===== src/rtl/mem_access_unit_if.sv =====
// rtl/mem_access_unit_if.sv - data-memory request/response bus between the memory access unit and data memory
//
// Signals:
//   mem_req   request active (held for the whole access)
//   mem_we    1 = write, 0 = read
//   mem_addr  byte address (word aligned)
//   mem_wdata store data
//   mem_rdata load data, valid with mem_ack
//   mem_ack   access complete
// Modports: master = memory access unit, slave = data memory.
interface mem_access_unit_if;
    logic        mem_req;
    logic        mem_we;
    logic [31:0] mem_addr;
    logic [31:0] mem_wdata;
    logic [31:0] mem_rdata;
    logic        mem_ack;

    modport master (
        output mem_req, mem_we, mem_addr, mem_wdata,
        input  mem_rdata, mem_ack
    );

    modport slave (
        input  mem_req, mem_we, mem_addr, mem_wdata,
        output mem_rdata, mem_ack
    );
endinterface


===== src/rtl/mem_access_unit.sv =====
// rtl/mem_access_unit.sv - pipeline MEM stage: EX/MEM and MEM/WB registers with a data-memory access FSM
//
// Ports:
//   clk, rst_n                 clock, synchronous active-low reset
//   ex_*                       instruction presented by the EX stage
//   flush                      capture a bubble into EX/MEM instead of the EX instruction
//   bus                        data-memory request/response bus (master side)
//   stall                      freezes EX and upstream stages while an access waits
//   exmem_*                    registered EX/MEM fields for forwarding
//   wb_*                       MEM/WB register
//   misaligned, bus_error      one-cycle fault pulses
module mem_access_unit #(
    parameter int TIMEOUT = 16
) (
    input  logic                      clk,
    input  logic                      rst_n,
    input  logic                      ex_valid,
    input  logic [31:0]               ex_alu_result,
    input  logic [31:0]               ex_store_data,
    input  logic [4:0]                ex_reg_dest,
    input  logic                      ex_mem_read,
    input  logic                      ex_mem_write,
    input  logic                      ex_reg_write,
    input  logic                      ex_mem_to_reg,
    input  logic                      flush,
    mem_access_unit_if.master         bus,
    output logic                      stall,
    output logic [31:0]               exmem_alu_result,
    output logic [4:0]                exmem_reg_dest,
    output logic                      exmem_reg_write,
    output logic                      wb_valid,
    output logic                      wb_reg_write,
    output logic [4:0]                wb_reg_dest,
    output logic [31:0]               wb_data,
    output logic                      misaligned,
    output logic                      bus_error
);

    typedef enum logic {IDLE = 1'b0, BUSY = 1'b1} state_t;

    state_t      state, state_next;
    logic        exmem_valid;
    logic [31:0] exmem_store_data;
    logic        exmem_mem_read;
    logic        exmem_mem_write;
    logic        exmem_mem_to_reg;
    logic [7:0]  wait_count;
    logic        timeout_hit;
    logic        exmem_is_mem;

    assign exmem_is_mem = exmem_mem_read || exmem_mem_write;
    assign timeout_hit  = (state == BUSY) && (wait_count == 8'(TIMEOUT - 1)) && !bus.mem_ack;

    // Address and data come straight from EX/MEM, which is frozen while BUSY.
    assign bus.mem_addr  = exmem_alu_result;
    assign bus.mem_wdata = exmem_store_data;

    always_ff @(posedge clk) begin
        if (!rst_n) begin
            state <= IDLE;
        end else begin
            state <= state_next;
        end
    end

    // Every non-stalled edge loads a new EX/MEM entry, so the FSM decides
    // from the instruction being captured on that same edge.
    always_comb begin
        state_next = state;
        if (!stall) begin
            if (!flush && ex_valid && (ex_mem_read || ex_mem_write) && (ex_alu_result[1:0] == 2'b00)) begin
                state_next = BUSY;
            end else begin
                state_next = IDLE;
            end
        end
    end

    always_comb begin
        bus.mem_req = (state == BUSY);
        bus.mem_we  = (state == BUSY) && exmem_mem_write;
        stall       = (state == BUSY) && !bus.mem_ack && !timeout_hit;
    end

    always_ff @(posedge clk) begin
        if (!rst_n) begin
            exmem_valid      <= 1'b0;
            exmem_alu_result <= '0;
            exmem_store_data <= '0;
            exmem_reg_dest   <= '0;
            exmem_mem_read   <= 1'b0;
            exmem_mem_write  <= 1'b0;
            exmem_reg_write  <= 1'b0;
            exmem_mem_to_reg <= 1'b0;
            wb_valid         <= 1'b0;
            wb_reg_write     <= 1'b0;
            wb_reg_dest      <= '0;
            wb_data          <= '0;
            wait_count       <= '0;
            misaligned       <= 1'b0;
            bus_error        <= 1'b0;
        end else begin
            misaligned <= 1'b0;
            bus_error  <= 1'b0;

            if (!stall) begin
                if (flush) begin
                    exmem_valid      <= 1'b0;
                    exmem_alu_result <= '0;
                    exmem_store_data <= '0;
                    exmem_reg_dest   <= '0;
                    exmem_mem_read   <= 1'b0;
                    exmem_mem_write  <= 1'b0;
                    exmem_reg_write  <= 1'b0;
                    exmem_mem_to_reg <= 1'b0;
                end else begin
                    exmem_valid      <= ex_valid;
                    exmem_alu_result <= ex_alu_result;
                    exmem_store_data <= ex_store_data;
                    exmem_reg_dest   <= ex_reg_dest;
                    exmem_mem_read   <= ex_mem_read;
                    exmem_mem_write  <= ex_mem_write;
                    exmem_reg_write  <= ex_reg_write;
                    exmem_mem_to_reg <= ex_mem_to_reg;
                end
            end

            // Counter restarts on every edge that ends or begins an access.
            if (!stall) begin
                wait_count <= '0;
            end else begin
                wait_count <= wait_count + 8'd1;
            end

            wb_reg_dest <= exmem_reg_dest;
            if (state == IDLE) begin
                // In IDLE a valid memory op can only be a misaligned one.
                wb_valid     <= exmem_valid && !exmem_is_mem;
                wb_reg_write <= exmem_valid && !exmem_is_mem && exmem_reg_write;
                wb_data      <= exmem_alu_result;
                misaligned   <= exmem_valid && exmem_is_mem && (exmem_alu_result[1:0] != 2'b00);
            end else if (bus.mem_ack) begin
                wb_valid     <= 1'b1;
                wb_reg_write <= exmem_reg_write && !exmem_mem_write;
                wb_data      <= exmem_mem_to_reg ? bus.mem_rdata : exmem_alu_result;
            end else begin
                // Waiting or abandoned access: MEM/WB carries a bubble.
                wb_valid     <= 1'b0;
                wb_reg_write <= 1'b0;
                wb_data      <= '0;
                bus_error    <= timeout_hit;
            end
        end
    end

endmodule


===== src/flat_wrapper.sv =====
// flat-port wrapper written by rule: the top's interface ports become plain ports
module mem_access_unit_flat 
#(
    parameter int TIMEOUT = 16
)
  (clk, rst_n, ex_valid, ex_alu_result, ex_store_data, ex_reg_dest, ex_mem_read, ex_mem_write, ex_reg_write, ex_mem_to_reg, flush, stall, exmem_alu_result, exmem_reg_dest, exmem_reg_write, wb_valid, wb_reg_write, wb_reg_dest, wb_data, misaligned, bus_error, bus_mem_req, bus_mem_we, bus_mem_addr, bus_mem_wdata, bus_mem_rdata, bus_mem_ack);
  mem_access_unit_if bus_i ();
  input  logic clk;
  input  logic rst_n;
  input  logic ex_valid;
  input  logic [31:0] ex_alu_result;
  input  logic [31:0] ex_store_data;
  input  logic [4:0] ex_reg_dest;
  input  logic ex_mem_read;
  input  logic ex_mem_write;
  input  logic ex_reg_write;
  input  logic ex_mem_to_reg;
  input  logic flush;
  output logic stall;
  output logic [31:0] exmem_alu_result;
  output logic [4:0] exmem_reg_dest;
  output logic exmem_reg_write;
  output logic wb_valid;
  output logic wb_reg_write;
  output logic [4:0] wb_reg_dest;
  output logic [31:0] wb_data;
  output logic misaligned;
  output logic bus_error;
  output wire logic [$bits(bus_i.mem_req)-1:0] bus_mem_req;
  output wire logic [$bits(bus_i.mem_we)-1:0] bus_mem_we;
  output wire logic [$bits(bus_i.mem_addr)-1:0] bus_mem_addr;
  output wire logic [$bits(bus_i.mem_wdata)-1:0] bus_mem_wdata;
  input wire logic [$bits(bus_i.mem_rdata)-1:0] bus_mem_rdata;
  input wire logic [$bits(bus_i.mem_ack)-1:0] bus_mem_ack;
  assign bus_mem_req = bus_i.mem_req;
  assign bus_mem_we = bus_i.mem_we;
  assign bus_mem_addr = bus_i.mem_addr;
  assign bus_mem_wdata = bus_i.mem_wdata;
  assign bus_i.mem_rdata = bus_mem_rdata;
  assign bus_i.mem_ack = bus_mem_ack;
  mem_access_unit #(.TIMEOUT(TIMEOUT)) u_core (.clk(clk), .rst_n(rst_n), .ex_valid(ex_valid), .ex_alu_result(ex_alu_result), .ex_store_data(ex_store_data), .ex_reg_dest(ex_reg_dest), .ex_mem_read(ex_mem_read), .ex_mem_write(ex_mem_write), .ex_reg_write(ex_reg_write), .ex_mem_to_reg(ex_mem_to_reg), .flush(flush), .bus(bus_i), .stall(stall), .exmem_alu_result(exmem_alu_result), .exmem_reg_dest(exmem_reg_dest), .exmem_reg_write(exmem_reg_write), .wb_valid(wb_valid), .wb_reg_write(wb_reg_write), .wb_reg_dest(wb_reg_dest), .wb_data(wb_data), .misaligned(misaligned), .bus_error(bus_error));
endmodule

===== config.mk =====
export PLATFORM = asap7
export DESIGN_NAME = mem_access_unit_flat
export DESIGN_NICKNAME = d
export VERILOG_FILES = /design/src/rtl/mem_access_unit_if.sv /design/src/rtl/mem_access_unit.sv /design/src/flat_wrapper.sv
export SDC_FILE = /design/constraint.sdc
export NUM_CORES = 1
export LEC_CHECK = 0
export BUFFER_PORTS_ARGS = -buffer_cell BUFx3_ASAP7_75t_R
export CORE_ASPECT_RATIO = 0.7
export CORE_MARGIN = 1.5
export CORE_UTILIZATION = 29
export CORNER = TC
export CTS_CLUSTER_SIZE = 12
export DETAILED_ROUTE_END_ITERATION = 16
export PLACE_DENSITY = 0.59
export SYNTH_ARGS = -nofsm -noshare
export SYNTH_HDL_FRONTEND = slang
export SYNTH_SLANG_ARGS = --single-unit

===== constraint.sdc =====
# times in ps, capacitances in fF
create_clock -name clk -period 320 [get_ports clk]
set_input_delay 48 -clock clk [delete_from_list [all_inputs] [get_ports clk]]
set_output_delay 48 -clock clk [all_outputs]
set_load 1 [all_outputs]

After elaboration in Yosys (flattened, before gate mapping)
Index checks and enable logic that the tools add are counted.
{"block": "totals", "reg_bits": 124, "input_bits": 110, "out_inout_bits": 146}
{"block": "classes", "addsub": 1, "n_eq_ne": 1, "muxes": 16, "n_bitwise": 2, "reduce_logical": 25}
{"cell": "2-to-1 mux 32 bit", "count": 5}
{"cell": "logical AND 1 bit", "count": 13}
{"cell": "2-to-1 mux 1 bit", "count": 10}
{"cell": "adder 8 x 1 -> 8 bit, second input constant", "count": 1}
{"cell": "== test 8 x 4 -> 1 bit, second input constant", "count": 1}
{"cell": "zero test 1 bit", "count": 5}
{"cell": "2-to-1 mux 5 bit", "count": 1}
{"cell": "OR reduction 3 bit", "count": 1}
{"cell": "zero test 2 bit", "count": 1}
{"cell": "logical OR 1 bit", "count": 2}
{"cell": "NOT 1 bit", "count": 2}
{"cell": "AND reduction 2 bit", "count": 1}
{"cell": "nonzero test 2 bit", "count": 1}
{"cell": "OR reduction 2 bit", "count": 1}

Logic depth before layout (Yosys ltp)
{"block": "logic_depth", "word_depth": 6, "mapped_depth": 7, "ltp_nobuf": 4}

Worst setup path before layout
OpenSTA, ideal clock, no wires.
{"block": "synth_timing", "path_kind": "reg-to-reg", "startpoint": "register u_core.wait_count[1]", "endpoint": "register u_core.wait_count[7]", "setup_time_ps": 20.4, "t_arrival_ps": 222.4, "required_time_ps": 299.6, "path_slack_ps": 77.2, "stages_incl_launch_ff": 5, "path_cell_list": "DFFHQNx1 OR4x1 OR4x1 XOR2x2 AND3x1"}
{"block": "synth_between", "elab_chain_cells": 6, "elab_cells_between_ends": 7, "cone_classes": "add/sub (1); eq/ne (1); reduce/logical (5)"}
{"element": "start: declaration", "line": "mem_access_unit.sv:47", "text": "logic [7:0] wait_count;"}
{"element": "start signal: assignment", "line": "mem_access_unit.sv:132", "text": "wait_count <= wait_count + 8'd1;"}
{"element": "== test 8 x 4 -> 1 bit", "line": "mem_access_unit.sv:52", "text": "assign timeout_hit = (state == BUSY) && (wait_count == 8'(TIMEOUT - 1)) && !bus.mem_ack;"}
{"element": "logical AND 1 bit (2 in a row)", "line": "mem_access_unit.sv:52"}
{"element": "zero test 1 bit", "line": "mem_access_unit.sv:82", "text": "stall = (state == BUSY) && !bus.mem_ack && !timeout_hit;"}
{"element": "logical AND 1 bit", "line": "mem_access_unit.sv:82"}
{"element": "AND reduction 2 bit (no line)"}
Parallel ways exist; a longest one is shown, timed or not.
A chain may end at the register's enable or synchronous reset.

Worst setup path in the final report
{"block": "layout_timing", "startpoint": "register u_core.wait_count[4]", "endpoint": "output port stall"}
{"block": "layout_between", "elab_chain_cells": 5}
{"element": "== test 8 x 4 -> 1 bit", "line": "mem_access_unit.sv:52"}
{"element": "logical AND 1 bit (2 in a row)", "line": "mem_access_unit.sv:52"}
{"element": "zero test 1 bit", "line": "mem_access_unit.sv:82"}
{"element": "logical AND 1 bit", "line": "mem_access_unit.sv:82"}
{"element": "end: declaration", "line": "flat_wrapper.sv:19", "text": "output logic stall;"}
Every way passes these cells.

==> key figures <==
Synthesis
  • Count leader, synth: DFFHQNx1
  • Synthesized area: 79.3 µm²
  • Gate Count Post-Synth: 644
  • Synth top cells by count: 124 x DFFHQNx1, 119 x INVx1, 78 x AND3x1
  • Synth Area per Inst: 0.123 µm²
  • Yosys top cell by area: DFFHQNx1
  • Largest family of logic cells by synthesized area: simple AND/OR/NAND/NOR gates
  • Post-synthesis net count: 754
  • Synth top area share: 0.456
  • Post-synthesis register bit count: 124
  • Top_reg_cell synth: DFFHQNx1
  • Post-synthesis share of cell area spent on xor and xnor gates: 0.00405
  • Synth warnings: 1
  • Asr flop ratio synth: 0
  • Ranking of synthesized cells by area: DFFHQNx1 46%, AND3x1 8.6%, OA21x2 8.5%
  • Fraction of the mapped netlist area in compound gates: 0.157
  • Post-synthesis adder-cell area fraction: 0
  • Sequential area share after synthesis: 0.456
  • Simple-Gate Fraction of Synth Area: 0.236
  • Unique masters post-synth: 25

Worst hold path
  • Hold WC Path Type: in2reg
  • Cell depth of the worst hold path: 3
  • Min-delay src: rst_n
  • Hold Path End: u_core.wait_count[7]$_SDFF_PN0_

Clock tree
  • Cts bufs inserted: 17
  • Clk slew on worst S/H paths: 15 ps
  • Worst skew pair latency: 84 ps
  • H-tree lvl count: 4
  • CTS tree: built
  • Sink Count: 124
  • Clock buffer depth: 2
  • Root buf cell: BUFx4
  • Number of gates resized after CTS: 0

Finish
  • Area of the multi-input gates: approximately 31 µm²
  • Nets: around 1100
  • Antenna cells: 0
  • Synth-to-layout area growth: 42.0%
  • Sequential standard cell area: between 30 and 40 µm²
  • Share of layout cells above drive strength 1: 0.540
  • Fin area: around 110 µm²
  • Final design utilization: 0.423
  • # fillers: 1279

Floorplan
  • Core Region: 266 µm²
  • Die Width: approximately 23 µm
  • I/O Pins: 256
  • Starting Density: 0.298
  • Die Height: 16.8 µm
  • Std cell rows: 50
  • Die ar.: ~380 µm²

Route
  • Detailed Route Iter0 Violations: 102
  • DRC viols: 0
  • Antenna-violating nets left: 0
  • Vias post-DR: roughly 6500
  • Via/cell ratio: about 6
  • Drt wl/cell: 2.07 µm
  • Post-Route WL: 2230 µm
  • First-pass DRT Iterations: 3

Timing
  • RSZ-0062 raised after global routing: no
  • Max Freq: 3410 MHz
  • Crit path time final: approximately 290 ps
  • Clk_skew: around 4.6 ps
  • Slew HR: 0.579
  • Final Setup Violations: 0
  • Setup TNS: 0 ps
  • Period utilization: 0.918
  • Fin. max-slew vios: 0
  • Worst-margin pin slew: 135 ps
  • Final hold vios: 0

Setup path
  • Crit path cell chain: AND4x1 > AO31x2 > INVx1 > BUFx3
  • Crit path arrival time: 246 ps
  • Crit-path max cell delay: 65 ps
  • Reg2reg path depth: 6
  • Crit Reg-Reg Endpoint: u_core.bus.mem_wdata[8]$_SDFFE_PN0N_
  • R2R setup slack: roughly 30 ps
  • Crit. End Element: primary output
  • Worst setup SP type: flop
  • CP startpoint: u_core.wait_count[4]$_SDFF_PN0_
  • Crit Path Max Fanout: 5
  • Critical R2R Launch: u_core.wait_count[4]$_SDFF_PN0_
  • Critical path buffers and inverters: 2
  • Delay-heaviest family, CP: flip-flops
  • WP data required: 272 ps
  • Crit-path slowest cell: DFFHQNx1
  • CP Class: reg2out

Power
  • Tot Pwr: 1.11 mW
  • P_leak: 115 nW
  • Maximum VDD drop: around 0.003 V
  • PwrDens: 9890 nW/µm²

Global routing
  • GRT overflow: 0
  • Largest net degree at the start of global routing: 51
  • Vias in the first global route: approximately 6300
  • All-Layer GR Usage: 0.0699
  • First-pass GRT wire length: 3350 µm

Placed design
  • PortBufs: 255
  • DP HPWL: 1620 µm
  • RD Place Congestion: 0.540
  • Post-place instance area: 99.7 µm²

Status
  • Run status: completed

Run
  • Max_cap viols: 0
[stage by stage]
step	std cells	setup WS (ps)	hold WS (ps)
finish	1079	26.4	10.7
CTS	1078	21.9	0.366
global route	1079	14.9	5.60
floorplan	644	77.2	61.4
global placement	938	37.6	63.3
detailed placement	938	34.6	63.2
[area by class of cell]
| cell class | instances | share of cell area |
|---|---|---|
| multi-input cells | 325 | 0.280 |
| repair buffers | 379 | 0.283 |
| clock buffers | 23 | 0.0377 |
| well taps | 100 | 0.0259 |
| inverters | 119 | 0.0464 |
| clock inverters | 9 | 0.00609 |
| flip-flops and latches | 124 | 0.321 |
[worst max path at each step]
| stage | endpoint | slack (ps) | cells past startpoint |
|---|---|---|---|
| after detailed placement | u_core.bus.mem_wdata[8]$_SDFFE_PN0N_ | 35 | 5 |
| after global placement | u_core.bus.mem_wdata[10]$_SDFFE_PN0N_ | 38 | 5 |
| after global routing | stall | 15 | 4 |
| after CTS | stall | 22 | 4 |
| final | stall | 26 | 4 |
| after floorplan | u_core.wait_count[7]$_SDFF_PN0_ | 77 | 4 |
[routing by layer]
metal | wire (µm) | vias up | part of all wire | global-route usage
M7 | 0 | - | 0 | 0
M6 | 0 | 0 | 0 | 0
M5 | 156 | 0 | 0.070 | 0.0312
M4 | 262 | 158 | 0.12 | 0.0433
M3 | 901 | 419 | 0.40 | 0.118
M2 | 910 | 3229 | 0.41 | 0.154
M1 | - | 2647 | - | -
[worst min-delay path: stages]
cell    delay, ps
BUFx2          15
BUFx3          24
AND3x1         19
[report_power, final]
group          total, mW  internal (mW)  switching (mW)
clock              0.475          0.278           0.197
sequential         0.487          0.478         0.00947
combinational      0.152         0.0957          0.0559
[placed cells by master (no fill, tap or decap), drive strengths merged]
cell type / instances
OR4: 2
AO22: 32
OR3: 2
OA21: 66
NAND2: 4
INV: 128
AND4: 9
OR5: 1
AND3: 78
BUF: 402
AO21: 11
DFFHQN: 124
AO31: 1
OAI21: 1
OR2: 2
NOR2: 67
AOI22: 1
AND2: 44
NOR3: 1
XOR2: 2
AND5: 1
[kinds of logic (layout without fill, tap and decap cells)]
logic type / count (synthesis) / after routing
xor gates and xnor gates: 2 / 2
DFF: 124 / 124
buffers and inverters: 195 / 530
and+or+nand+nor: 211 / 211
AOI/OAI and AO/OA: 112 / 112
[timing repair]
item | in CTS | in global routing
hold buffers | 107 | 1
setup buffers | 1 | 0
hold endpoints to repair | 112 | 1
endpoints found under the setup margin | 1 | 0
(Power assumes the default switching activity.)
